==> src/rtl/ext_pipe_pkg.sv <==
// Shared mode encodings for the immediate / load-data extender.
`timescale 1ns/1ps
package ext_pipe_pkg;

  // Width of the extension mode field.
  localparam int EXT_MODE_W = 3;

  // Extension modes. Values 0..2 match the older 2-bit encoding, so existing
  // decoders that only produce zero/sign/high remain compatible.
  typedef enum logic [EXT_MODE_W-1:0] {
    ext_zero   = 3'd0,
    ext_sign   = 3'd1,
    ext_high   = 3'd2,
    ext_branch = 3'd3,
    ext_lb     = 3'd4,
    ext_lbu    = 3'd5,
    ext_lh     = 3'd6,
    ext_lhu    = 3'd7
  } ext_op_e;

  // Legacy 2-bit encodings used by older decoders.
  localparam logic [1:0] EXT2_ZERO = 2'd0;
  localparam logic [1:0] EXT2_SIGN = 2'd1;
  localparam logic [1:0] EXT2_HIGH = 2'd2;

endpackage

==> src/rtl/ext_pipe_core.sv <==
// Purely combinational extender: mode x data x offset -> result, err.
`timescale 1ns/1ps
module ext_core
  import ext_pipe_pkg::*;
#(
  parameter int IN_W  = 16,
  parameter int OUT_W = 32,
  localparam int OFF_W = $clog2(OUT_W/8)
) (
  input  logic [EXT_MODE_W-1:0] op,
  input  logic [OUT_W-1:0]      data,
  input  logic [OFF_W-1:0]      off,
  output logic [OUT_W-1:0]      result,
  output logic                  err
);

  logic [IN_W-1:0]  imm;
  logic [OUT_W-1:0] imm_sext;
  logic [OUT_W-1:0] lane;
  logic [7:0]       byte_v;
  logic [15:0]      half_v;
  ext_op_e          mode;

  assign mode     = ext_op_e'(op);
  assign imm      = data[IN_W-1:0];
  assign imm_sext = {{(OUT_W-IN_W){imm[IN_W-1]}}, imm};
  // Shift the load word so the addressed byte lane lands at bit 0.
  assign lane     = data >> {off, 3'b000};
  assign byte_v   = lane[7:0];
  assign half_v   = lane[15:0];

  // Select the extended value for the requested mode.
  always_comb begin
    // NOTE: every output gets a default first so no path leaves it unassigned,
    // which would otherwise infer a latch.
    result = '0;
    err    = 1'b0;
    unique case (mode)
      ext_zero:   result = {{(OUT_W-IN_W){1'b0}}, imm};
      ext_sign:   result = imm_sext;
      ext_high:   result = {imm, {(OUT_W-IN_W){1'b0}}};
      ext_branch: result = imm_sext << 2;
      ext_lb:     result = {{(OUT_W-8){byte_v[7]}}, byte_v};
      ext_lbu:    result = {{(OUT_W-8){1'b0}}, byte_v};
      ext_lh, ext_lhu: begin
        if (off[0]) begin
          // Odd byte offset cannot address a halfword: flag it, return zero.
          err = 1'b1;
        end else if (mode == ext_lh) begin
          result = {{(OUT_W-16){half_v[15]}}, half_v};
        end else begin
          result = {{(OUT_W-16){1'b0}}, half_v};
        end
      end
      default:    result = '0;
    endcase
  end

endmodule

==> src/rtl/ext_pipe.sv <==
// Registered extender: ext_core behind a valid/ready handshake with a 2-entry
// output FIFO, synchronous flush and a saturating misalignment counter.
`timescale 1ns/1ps
module ext_pipe
  import ext_pipe_pkg::*;
#(
  parameter int IN_W     = 16,
  parameter int OUT_W    = 32,
  parameter int TAG_W    = 5,
  parameter int ERRCNT_W = 8,
  localparam int OFF_W   = $clog2(OUT_W/8)
) (
  input  logic                  clk,
  input  logic                  reset,
  input  logic                  flush,
  input  logic                  in_valid,
  output logic                  in_ready,
  input  logic [EXT_MODE_W-1:0] in_op,
  input  logic [OUT_W-1:0]      in_data,
  input  logic [OFF_W-1:0]      in_off,
  input  logic [TAG_W-1:0]      in_tag,
  output logic                  out_valid,
  input  logic                  out_ready,
  output logic [OUT_W-1:0]      out_result,
  output logic [TAG_W-1:0]      out_tag,
  output logic                  out_err,
  output logic [ERRCNT_W-1:0]   err_cnt
);

  logic [OUT_W-1:0]    core_result;
  logic                core_err;

  // Slot 0 is always the head; slot 1 only holds data when count is 2.
  logic [OUT_W-1:0]    res_q [2];
  logic [OUT_W-1:0]    res_d [2];
  logic [TAG_W-1:0]    tag_q [2];
  logic [TAG_W-1:0]    tag_d [2];
  logic                err_q [2];
  logic                err_d [2];
  logic [1:0]          count_q, count_d;
  logic [ERRCNT_W-1:0] err_cnt_q, err_cnt_d;

  logic                push;
  logic                pop;

  ext_core #(
    .IN_W  (IN_W),
    .OUT_W (OUT_W)
  ) u_core (
    .op     (in_op),
    .data   (in_data),
    .off    (in_off),
    .result (core_result),
    .err    (core_err)
  );

  // Ready comes from registered occupancy and flush only, never from out_ready.
  assign in_ready   = reset && (count_q != 2'd2) && !flush;
  assign out_valid  = (count_q != 2'd0);
  assign push       = in_valid && in_ready;
  assign pop        = out_valid && out_ready;

  assign out_result = res_q[0];
  assign out_tag    = tag_q[0];
  assign out_err    = err_q[0];
  assign err_cnt    = err_cnt_q;

  // Next-state for the FIFO slots, occupancy and error counter.
  always_comb begin
    res_d     = res_q;
    tag_d     = tag_q;
    err_d     = err_q;
    count_d   = count_q;
    err_cnt_d = err_cnt_q;

    if (flush) begin
      count_d = 2'd0;
    end else begin
      unique case (count_q)
        2'd0: begin
          if (push) begin
            res_d[0] = core_result;
            tag_d[0] = in_tag;
            err_d[0] = core_err;
            count_d  = 2'd1;
          end
        end
        2'd1: begin
          if (push && pop) begin
            // Head leaves as the new entry arrives: new entry becomes head.
            res_d[0] = core_result;
            tag_d[0] = in_tag;
            err_d[0] = core_err;
          end else if (push) begin
            res_d[1] = core_result;
            tag_d[1] = in_tag;
            err_d[1] = core_err;
            count_d  = 2'd2;
          end else if (pop) begin
            count_d  = 2'd0;
          end
        end
        2'd2: begin
          // Full: no push possible, a pop advances slot 1 into the head.
          if (pop) begin
            res_d[0] = res_q[1];
            tag_d[0] = tag_q[1];
            err_d[0] = err_q[1];
            count_d  = 2'd1;
          end
        end
        default: count_d = 2'd0;
      endcase
    end

    // push already excludes flush cycles, so dropped entries are never counted.
    if (push && core_err && (err_cnt_q != '1)) begin
      err_cnt_d = err_cnt_q + ERRCNT_W'(1);
    end
  end

  // State registers with asynchronous active-low reset.
  always_ff @(posedge clk or negedge reset) begin
    if (!reset) begin
      // NOTE: the payload slots are reset too, because the head slot drives
      // out_result/out_tag/out_err directly and those must read zero in reset.
      for (int i = 0; i < 2; i++) begin
        res_q[i] <= '0;
        tag_q[i] <= '0;
        err_q[i] <= 1'b0;
      end
      count_q   <= 2'd0;
      err_cnt_q <= '0;
    end else begin
      // NOTE: non-blocking assignments so every flop samples pre-edge values.
      res_q     <= res_d;
      tag_q     <= tag_d;
      err_q     <= err_d;
      count_q   <= count_d;
      err_cnt_q <= err_cnt_d;
    end
  end

endmodule

==> config.mk <==
export PLATFORM = asap7
export DESIGN_NAME = ext_pipe
export DESIGN_NICKNAME = d
export VERILOG_FILES = /design/src/rtl/ext_pipe_pkg.sv /design/src/rtl/ext_pipe_core.sv /design/src/rtl/ext_pipe.sv
export SDC_FILE = /design/constraint.sdc
export NUM_CORES = 1
export LEC_CHECK = 0
export ABC_AREA = 1
export BUFFER_PORTS_ARGS = -buffer_cell BUFx2_ASAP7_75t_R
export CAP_MARGIN = 20
export CORE_AREA = 0.8 0.8 16 12.5
export CORNER = BC
export CTS_CLUSTER_DIAMETER = 8
export DETAILED_ROUTE_END_ITERATION = 8
export DIE_AREA = 0 0 16.8 13.3
export PLACE_DENSITY = 0.72
export SYNTH_ARGS = -nofsm -noshare
export SYNTH_HDL_FRONTEND = slang
export SYNTH_SLANG_ARGS = --single-unit
==> constraint.sdc <==
# times in ps, capacitances in fF
create_clock -name clk -period 222 [get_ports clk]
set_input_delay 33.3 -clock clk [delete_from_list [all_inputs] [get_ports clk]]
set_output_delay 33.3 -clock clk [all_outputs]
set_load 2 [all_outputs]
==> summary.md, run 1 <==
| Metric | Value |
|---|---|
| Status | `finished clean` |
| Placeable Area | `176 um2` |
| Cell leakage power | `49.2 nW` |
| Nature of the critical path startpoint | `flop` |
| Final Hold Vio Count | `0` |
| Psw | `0.862 mW` |
| Global-route wire length before repair | `2730 um` |
| Relative slew slack | `0.457` |
| Worst hold path type | `primary input to asynchronous set/reset pin` |
| Worst path buffer plus inverter count | `3` |
| Netlist cell types | `26` |
| Gate power share | `0.369` |
| Most frequent cells in the layout | `129 x OAI21x1, 101 x BUFx2, 86 x DFFASRHQNx1, 86 x TIEHIx1, 82 x INVx1` |
| Yosys warnings | `1` |
| Switching part of the total | `0.373` |
| Pwr dens | `23500 nW/um2` |
| Crit-path leading delay family | `simple AND/OR/NAND/NOR gates` |
| Reg2Reg Depth | `9` |
| Routed Antenna Nets | `0` |
| Initial DRT Pass Iterations | `3` |
| Crit path top cell by count | `NOR2x2` |
| Total GRT Usage | `0.0943` |
| Worst Path Required | `257 ps` |
| Mapped Cells | `642` |
| Initial DRC Count | `132` |
| DR vias/cell | `6.99` |
| Die height | `13.3 um` |
| Pin count of the biggest net entering global routing | `87` |
| Sequential Power Share | `0.458` |
| Setup CP Type | `flop to flop` |
| Setup Viol. Count Final | `0` |
| Worst r2r src | `count_q[0]` |
| Placed wire-length estimate | `1280 um` |
| Register area share after synthesis | `0.383` |
| DR DRC count | `0` |
| RSZ-0062 raised after global routing | `no` |
| Synthesis-to-finish area growth | `15.6%` |
| Worst-path cell with the longest stage delay | `DFFASRHQNx1` |
| GR M2 Demand/Resource | `0.234` |
| Rows | `43` |
| Global placer's final weighted congestion | `0.578` |
| Pre-CTS setup slack | `7.49 ps` |
| Most common cell after layout, fill and taps aside | `OAI21x1` |
| Final Cell Area | `98.4 um2` |
| CTS buffer count | `9` |
| Fmax | `4840 MHz` |
| Flops & latches, synth | `86` |
| IO Pins | `95` |
| Max VDD drop | `8.38 mV` |
| Worst path max stage delay | `49 ps` |
| Placed cell area | `95.7 um2` |
| Die area | `223 um2` |
| Synth area leader | `DFFASRHQNx1` |
| GR Util M4 | `0.0322` |
| Fin Clk Skew | `3.92 ps` |
| Storage cell area | `32.6 um2` |
| Nature of the critical path endpoint | `flop` |
| Clk Latency, worst-skew pair | `51 ps` |
| Multi-input logic area | `43.2 um2` |
| Count of final max-slew check failures | `0` |
| CP Cell Sequence | `INVx2 > NOR2x2 > NOR2x2 > AND2x4 > NOR2x2 > NOR2x2 > INVx3 > BUFx3 > AOI22x1` |
| DR WL/cell | `1.92 um` |
| Fill cells | `957` |
| Clock network fraction of total power | `0.172` |
| Initial Util | `0.483` |
| Worst-path clk slew | `23 ps` |
| Worst Tran Pin Value | `174 ps` |
| Top cell type's share of synthesized area | `0.383` |
| Clock sinks | `86` |
| Max Cap Viol | `0` |
| Minimum clock period | `207 ps` |
| Critical Path AT | `242 ps` |
| Reg2reg setup slack | `15 ps` |
| Die Width | `16.8 um` |
| GR Util M3 | `0.174` |
| Clock root buffer | `BUFx4` |
| CTS tree | `done` |
| Mapped Area | `85.1 um2` |
| Critical R2R Capture | `out_result[5]` |
| Main area contributors after synthesis | `DFFASRHQNx1 38%, OAI21x1 18%, BUFx2 6.2%` |
| Fin nets | `836` |
| Clock buffer depth | `2` |
| H-tree depth | `3` |
| Share of layout cells above drive strength 1 | `0.244` |
| Fin worst setup slack | `15.2 ps` |
| Internal power | `1.45 mW` |
| Total Wirelength | `1690 um` |
| Diode count | `0` |
| Overflow after GRT | `0` |
| Most used routing layer | `M2` |
| Syn avg cell area | `0.133 um2` |
| Worst Path Max Fanout | `8` |
| Port Buffer Count | `94` |
| Vias | `6148` |
| Final period utilization | `0.931` |
| Vias in the first global route | `5643` |
[worst min-delay path: stages]
cell and delay, ps:
BUFx2 10, BUFx2 15, BUFx6f 26
[registers in the layout, summed over array words and instances, names as in the netlist]
| name | cells |
|---|---|
| out_result | 32 |
| res_q | 32 |
| err_q | 1 |
| err_cnt | 8 |
| out_err | 1 |
| count_q | 2 |
| tag_q | 5 |
| out_tag | 5 |
[layer usage]
layer,part of all wire,wire length (um)
M2,0.41,692
M4,0.10,168
M6,0,0
M7,0,0
M3,0.46,773
M5,0.031,53
[cells by family (layout without fill, tap and decap cells)]
| family | Yosys count | after routing | synth area share |
|---|---|---|---|
| AND/OR/NAND/NOR | 139 | 139 | 0.163 |
| XOR/XNOR | 4 | 4 | 0.00754 |
| AO/OA/AOI/OAI | 250 | 250 | 0.335 |
| other | 1 | 86 | 0.000514 |
| buffers and inverters | 162 | 229 | 0.111 |
| flip-flops | 86 | 86 | 0.383 |
[cell type report]
cell class / instances / area share
clock buffer: 12 / 0.0148
multi-input combinational: 393 / 0.439
clock inverter: 4 / 0.00622
inverter: 85 / 0.0384
tie: 86 / 0.0382
tap: 86 / 0.0255
sequential: 86 / 0.331
timing repair buffer: 128 / 0.106
[synthesized netlist by cell type, drive strengths merged]
cell type and count:
AO21 46, OA21 24, AND3 11, INV 85
AND4 1, BUF 77, AOI22 15, AND2 12
AOI21 21, XOR2 4, TIEHI 1, AO22 6
NAND2 52, OR5 1, AOI211 9, NOR3 16
DFFASRHQN 86, OAI21 129, NAND3 3, NOR2 41
OR4 2
[how the worst max path moves through the flow]
stage	end	start	slack [ps]	cells past startpoint
floorplan	out_result[20]	count_q[0]	-8	10
global placement	res_q[24]	count_q[1]	13	6
detailed placement	res_q[24]	count_q[1]	7	6
CTS	res_q[24]	count_q[1]	3	6
global route	out_result[6]	count_q[0]	8	9
finish	out_result[5]	count_q[0]	15	9
[metrics by stage]
step	cells	setup TNS, ps	total power [mW]	util	hold slack, ps
after global placement	856	0	1.92	0.543	37.6
final	880	0	2.31	0.559	2.95
after CTS	877	0	2.32	0.557	4.96
after detailed placement	856	0	1.93	0.543	37.9
after floorplan	727	-218	1.79	-	16.4
after global routing	880	0	2.40	0.559	4.69
[power by group through the flow]
stage                     clock network (mW)  logic (mW)  registers [mW]
final                                  0.398       0.853            1.06
after global routing                   0.423       0.902            1.07
after CTS                              0.405       0.858            1.06
after detailed placement                   0       0.854            1.08
after global placement                     0       0.845            1.07
after floorplan                            0       0.729            1.06
[what timing repair did]
item	4_1_cts	5_1_grt
setup buffers	0	2
hold buffers	5	1
gates resized for setup	0	0
endpoints found under the setup margin	0	8
endpoints found under the hold margin	5	2
No activity file was read; power rests on OpenSTA's default activity.
==> run 2: changes to the inputs <==
--- a/config.mk
+++ b/config.mk
@@ -10,6 +10,7 @@
 export CAP_MARGIN = 20
 export CORE_AREA = 0.8 0.8 16 12.5
 export CORNER = BC
+export CTS_BUF_LIST = BUFx4_ASAP7_75t_R
 export CTS_CLUSTER_DIAMETER = 8
 export DETAILED_ROUTE_END_ITERATION = 8
 export DIE_AREA = 0 0 16.8 13.3
==> summary.md, run 2 (same netlist as run 1, synthesis figures left out) <==
| Metric | Value |
|---|---|
| Status | `finished clean (unchanged)` |
| Port Buffer Count | `94 (unchanged)` |
| Clock buffer depth | `2 (unchanged)` |
| Worst hold path type | `primary input to asynchronous set/reset pin (unchanged)` |
| Most frequent cells in the layout | `129 x OAI21x1, 100 x BUFx2, 86 x DFFASRHQNx1, 86 x TIEHIx1, 82 x INVx1 (was 129 x OAI21x1, 101 x BUFx2, 86 x DFFASRHQNx1, 86 x TIEHIx1, 82 x INVx1)` |
| Minimum clock period | `208 ps (was 207 ps)` |
| Vias in the first global route | `5635 (was 5643)` |
| Placed wire-length estimate | `1280 um (unchanged)` |
| DR DRC count | `0 (unchanged)` |
| Rows | `43 (unchanged)` |
| Clock root buffer | `BUFx4 (unchanged)` |
| Fill cells | `958 (was 957)` |
| Final period utilization | `0.937 (was 0.931)` |
| Clk Latency, worst-skew pair | `51 ps (about the same)` |
| Initial DRC Count | `151 (was 132)` |
| Nature of the critical path startpoint | `flop (unchanged)` |
| Most common cell after layout, fill and taps aside | `OAI21x1 (unchanged)` |
| DR WL/cell | `1.93 um (was 1.92 um)` |
| Clock sinks | `86 (unchanged)` |
| Setup Viol. Count Final | `0 (unchanged)` |
| Share of layout cells above drive strength 1 | `0.244 (unchanged)` |
| Placeable Area | `176 um2 (unchanged)` |
| Worst Path Required | `257 ps (about the same)` |
| Final Hold Vio Count | `0 (unchanged)` |
| Count of final max-slew check failures | `0 (unchanged)` |
| Global placer's final weighted congestion | `0.578 (unchanged)` |
| Total GRT Usage | `0.0942 (was 0.0943)` |
| Synthesis-to-finish area growth | `15.2% (was 15.6%)` |
| Routed Antenna Nets | `0 (unchanged)` |
| DR vias/cell | `6.95 (was 6.99)` |
| Fin Clk Skew | `3.92 ps (about the same)` |
| Initial Util | `0.483 (unchanged)` |
| Worst r2r src | `count_q[0] (unchanged)` |
| Global-route wire length before repair | `2730 um (about the same)` |
| Worst Path Max Fanout | `18 (was 8)` |
| Critical R2R Capture | `out_result[22] (was out_result[5])` |
| Storage cell area | `32.6 um2 (unchanged)` |
| Die height | `13.3 um (unchanged)` |
| M4 WL | `173 um (was 168 um)` |
| CTS tree | `done (unchanged)` |
| Max VDD drop | `8.37 mV (was 8.38 mV)` |
| DRT M2 WL | `690 um (was 692 um)` |
| IO Pins | `95 (unchanged)` |
| Die Width | `16.8 um (unchanged)` |
| Pwr dens | `23000 nW/um2 (was 23500 nW/um2)` |
| Worst-path clk slew | `23 ps (about the same)` |
| Max Cap Viol | `0 (unchanged)` |
| Vias | `6115 (was 6148)` |
| Reg2Reg Depth | `9 (unchanged)` |
| Initial DRT Pass Iterations | `4 (was 3)` |
| WL M3 | `782 um (was 773 um)` |
| Post-CTS sizing | `0 (unchanged)` |
| Fmax | `4810 MHz (was 4840 MHz)` |
| Setup CP Type | `flop to flop (unchanged)` |
| Relative slew slack | `0.522 (was 0.457)` |
| Fin nets | `836 (unchanged)` |
| Total Power | `2.26 mW (was 2.31 mW)` |
| Nature of the critical path endpoint | `flop (unchanged)` |
| Cell leakage power | `48.8 nW (was 49.2 nW)` |
| Total Wirelength | `1700 um (was 1690 um)` |
| Pin count of the biggest net entering global routing | `87 (unchanged)` |
| Die area | `223 um2 (unchanged)` |
| Diode count | `0 (unchanged)` |
| Reg2reg setup slack | `14 ps (was 15 ps)` |
| Multi-input logic area | `43.2 um2 (unchanged)` |
| Critical Path AT | `243 ps (was 242 ps)` |
| Core Util, Final | `0.557 (was 0.559)` |
| H-tree depth | `3 (unchanged)` |
| Hold Slack | `6.07 ps (was 2.95 ps)` |
| RSZ-0062 raised after global routing | `no (unchanged)` |
| CTS buffer count | `9 (unchanged)` |
| Worst Tran Pin Value | `153 ps (was 174 ps)` |
| Overflow after GRT | `0 (unchanged)` |
-- run 2: cell types whose count changed in the layout (fill, tap and decap cells not counted), sizes merged --
cell	previous run	this run
BUF	140	138
INV	88	90
-- run 2: area by class of cell --
cell class	instances	share of cell area
multi-input combinational	393	0.441
clock buffer	10	0.0104
timing repair buffer	128	0.106
sequential	86	0.332
clock inverter	6	0.00743
tie	86	0.0384
tap	86	0.0256
inverter	85	0.0385
-- run 2: worst max-delay path by stage --
stage | from | to | slack [ps]
after floorplan | count_q[0] | out_result[20] | -8
after global placement | count_q[1] | res_q[24] | 13
after detailed placement | count_q[1] | res_q[24] | 7
after CTS | count_q[1] | res_q[24] | 3
after global routing | count_q[0] | out_result[6] | 8
final | count_q[0] | out_result[22] | 14
-- run 2: metal layers --
metal	GRT usage	share of wire
M2	0.234	0.41
M3	0.174	0.46
M4	0.0322	0.10
M5	0.0237	0.029
M6	0	0
M7	0	0
-- run 2: report_power, final --
| group | internal, mW | switching [mW] | leakage (nW) |
|---|---|---|---|
| clock network | 0.125 | 0.221 | 1.15 |
| logic | 0.377 | 0.476 | 37.7 |
| registers | 0.892 | 0.167 | 9.94 |
| total | 1.39 | 0.864 | 48.8 |
-- run 2: per-stage QoR --
| step | setup slack, ps | std cells | setup TNS, ps | area (um2) |
|---|---|---|---|---|
| after floorplan | -8.43 | 727 | -218 | 89.2 |
| after global placement | 13.4 | 856 | 0 | 95.7 |
| after detailed placement | 7.49 | 856 | 0 | 95.7 |
| after CTS | 3.29 | 877 | 0 | 97.8 |
| after global routing | 7.73 | 880 | 0 | 98.1 |
| final | 14.0 | 880 | 0 | 98.1 |
-- run 2: worst max-delay path, stage by stage (launching register included) --
cell and delay (ps):
DFFASRHQNx1 49, INVx2 17, NOR2x2 16, NOR2x2 11, AND2x4 17, NOR2x2 9
NOR2x2 14, BUFx6f 25, OAI21x1 15, OAI21x1 12
-- run 2: timing repair --
item / CTS / global route
setup buffers: 0 / 2
endpoints found under the hold margin: 5 / 2
hold buffers: 5 / 1
setup endpoints to repair: 0 / 11
==> run 3: changes to the inputs <==
--- a/config.mk
+++ b/config.mk
@@ -15,6 +15,8 @@
 export DETAILED_ROUTE_END_ITERATION = 8
 export DIE_AREA = 0 0 16.8 13.3
 export PLACE_DENSITY = 0.72
+export RECOVER_POWER = 50
+export REMOVE_ABC_BUFFERS = 1
 export SYNTH_ARGS = -nofsm -noshare
 export SYNTH_HDL_FRONTEND = slang
 export SYNTH_SLANG_ARGS = --single-unit
==> summary.md, run 3 (same netlist as run 1, synthesis figures left out) <==
| Metric | Value |
|---|---|
| Status | `finished clean (unchanged)` |
| Pre-CTS setup slack | `5.12 ps (was 7.49 ps)` |
| Most common cell after layout, fill and taps aside | `OAI21x1 (unchanged)` |
| Nature of the critical path startpoint | `flop (unchanged)` |
| Vias in the first global route | `5750 (was 5635)` |
| Clock sinks | `86 (unchanged)` |
| Worst-path cell with the longest stage delay | `DFFASRHQNx1 (unchanged)` |
| Overflow after GRT | `0 (unchanged)` |
| DR vias/cell | `6.88 (was 6.95)` |
| Pwr dens | `23100 nW/um2 (was 23000 nW/um2)` |
| Reg2reg setup slack | `7 ps (was 14 ps)` |
| Global placer's final weighted congestion | `0.569 (was 0.578)` |
| Placeable Area | `176 um2 (unchanged)` |
| Total GRT Usage | `0.0952 (was 0.0942)` |
| IO Pins | `95 (unchanged)` |
| WL M3 | `802 um (was 782 um)` |
| Initial Util | `0.483 (unchanged)` |
| Final Hold Vio Count | `0 (unchanged)` |
| Routed Antenna Nets | `0 (unchanged)` |
| Worst Path Required | `258 ps (was 257 ps)` |
| Placed cell area | `95.3 um2 (was 95.7 um2)` |
| Clk Latency, worst-skew pair | `49 ps (was 51 ps)` |
| Dpl cells | `855 (was 856)` |
| Total Wirelength | `1680 um (was 1700 um)` |
| Diode count | `0 (unchanged)` |
| CP Cell Sequence | `INVx2 > NOR2x2 > NOR2x2 > AND2x2 > NOR2x2 > NOR2x2 > BUFx6f > OAI21x1 > OAI21x1 (was INVx2 > NOR2x2 > NOR2x2 > AND2x4 > NOR2x2 > NOR2x2 > BUFx6f > OAI21x1 > OAI21x1)` |
| Setup Viol. Count Final | `0 (unchanged)` |
| Cell count along the critical path | `9 (unchanged)` |
| Initial DRC Count | `119 (was 151)` |
| M4 WL | `175 um (was 173 um)` |
| Worst path buffer plus inverter count | `2 (unchanged)` |
| Max Cap Viol | `0 (unchanged)` |
| Die height | `13.3 um (unchanged)` |
| Pin count of the biggest net entering global routing | `87 (unchanged)` |
| Die Width | `16.8 um (unchanged)` |
| DR WL/cell | `1.92 um (was 1.93 um)` |
| Clock buffer depth | `2 (unchanged)` |
| Worst Path Max Fanout | `23 (was 18)` |
| Fmax | `4660 MHz (was 4810 MHz)` |
| CTS buffer count | `9 (unchanged)` |
| Reg2Reg Depth | `9 (unchanged)` |
| Setup CP Type | `flop to flop (unchanged)` |
| Crit-path leading delay family | `simple AND/OR/NAND/NOR gates (unchanged)` |
| Initial DRT Pass Iterations | `4 (unchanged)` |
| CTS tree | `done (unchanged)` |
| Clock root buffer | `BUFx4 (unchanged)` |
| Worst-path clk slew | `21 ps (was 23 ps)` |
| H-tree depth | `3 (unchanged)` |
| Fin Clk Skew | `3.38 ps (was 3.92 ps)` |
| Fin worst setup slack | `7.32 ps (was 14.0 ps)` |
| Minimum clock period | `215 ps (was 208 ps)` |
| Rows | `43 (unchanged)` |
| Most frequent cells in the layout | `129 x OAI21x1, 101 x BUFx2, 86 x DFFASRHQNx1, 86 x TIEHIx1, 82 x INVx1 (was 129 x OAI21x1, 100 x BUFx2, 86 x DFFASRHQNx1, 86 x TIEHIx1, 82 x INVx1)` |
| Setup TNS | `0 ps (unchanged)` |
| Worst Tran Pin Value | `302 ps (was 153 ps)` |
| RSZ-0062 raised after global routing | `no (unchanged)` |
| Vias | `6041 (was 6115)` |
| Count of final max-slew check failures | `0 (unchanged)` |
| Total Power | `2.26 mW (about the same)` |
| Cells on Worst Hold Path | `3` |
| Fill cells | `931 (was 958)` |
| Share of layout cells above drive strength 1 | `0.240 (was 0.244)` |
| Critical Path AT | `251 ps (was 243 ps)` |
| Worst path max stage delay | `48 ps (was 49 ps)` |
| Nature of the critical path endpoint | `flop (unchanged)` |
| Global-route wire length before repair | `2780 um (was 2730 um)` |
| Placed wire-length estimate | `1290 um (was 1280 um)` |
| Core Util, Final | `0.554 (was 0.557)` |
| Cell leakage power | `48.0 nW (was 48.8 nW)` |
| Final Cell Area | `97.6 um2 (was 98.1 um2)` |
| DRT M2 WL | `637 um (was 690 um)` |
| Hold Slack | `7.88 ps (was 6.07 ps)` |
| Final period utilization | `0.967 (was 0.937)` |
| Crit path top cell by count | `NOR2x2 (unchanged)` |
| Max VDD drop | `9.35 mV (was 8.37 mV)` |
| Worst hold path type | `primary input to flop (was primary input to asynchronous set/reset pin)` |
| Port Buffer Count | `94 (unchanged)` |
| Relative slew slack | `0.0567 (was 0.522)` |
| Synthesis-to-finish area growth | `14.6% (was 15.2%)` |
| Cell Count, Final, Fillers Out | `878 (was 880)` |
| Die area | `223 um2 (unchanged)` |
| Fin nets | `834 (was 836)` |
| DR DRC count | `0 (unchanged)` |
-- run 3: power breakdown --
part / leakage (nW) / total (mW) / internal [mW] / switching, mW
sequential: 9.94 / 1.06 / 0.894 / 0.167
combinational: 36.9 / 0.847 / 0.374 / 0.474
clock: 1.18 / 0.348 / 0.127 / 0.221
-- run 3: what timing repair did --
action,4_1_cts,5_1_grt
setup buffers,0,2
gates resized for setup,0,1
endpoints found under the hold margin,5,0
hold buffers,5,0
setup endpoints to repair,0,28
-- run 3: area by class of cell --
cell class                      instances  area [um2]  area share
Tie cell                               86        3.76      0.0385
Clock buffer                           10        1.02      0.0105
Multi-Input combinational cell        393        43.1       0.441
Sequential cell                        86        32.6       0.334
Clock inverter                          6       0.758     0.00777
Timing Repair Buffer                  126        10.1       0.103
Tap cell                               86        2.51      0.0257
Inverter                               85        3.79      0.0388
-- run 3: final timing paths --
path / startpoint / end
max reg2reg: count_q[0] / out_result[31]
min: in_tag[2] / tag_q[2]
max: count_q[0] / out_result[31]
min in group asynchronous: reset / out_result[4]
max in group asynchronous: reset / out_result[21]
min reg2reg: res_q[2] / res_q[2]
-- run 3: metal layers --
layer / GRT usage / vias to the layer above / part of all wire
M7: 0 / - / 0
M6: 0 / 0 / 0
M5: 0.0294 / 0 / 0.040
M4: 0.0290 / 69 / 0.10
M3: 0.182 / 349 / 0.48
M2: 0.229 / 3334 / 0.38
M1: - / 2289 / -
-- run 3: tightest hold or removal path, delay by kind of cell --
kind	cells	cell delay [ps]
AO/OA/AOI/OAI	1	15
buffers and inverters	2	23
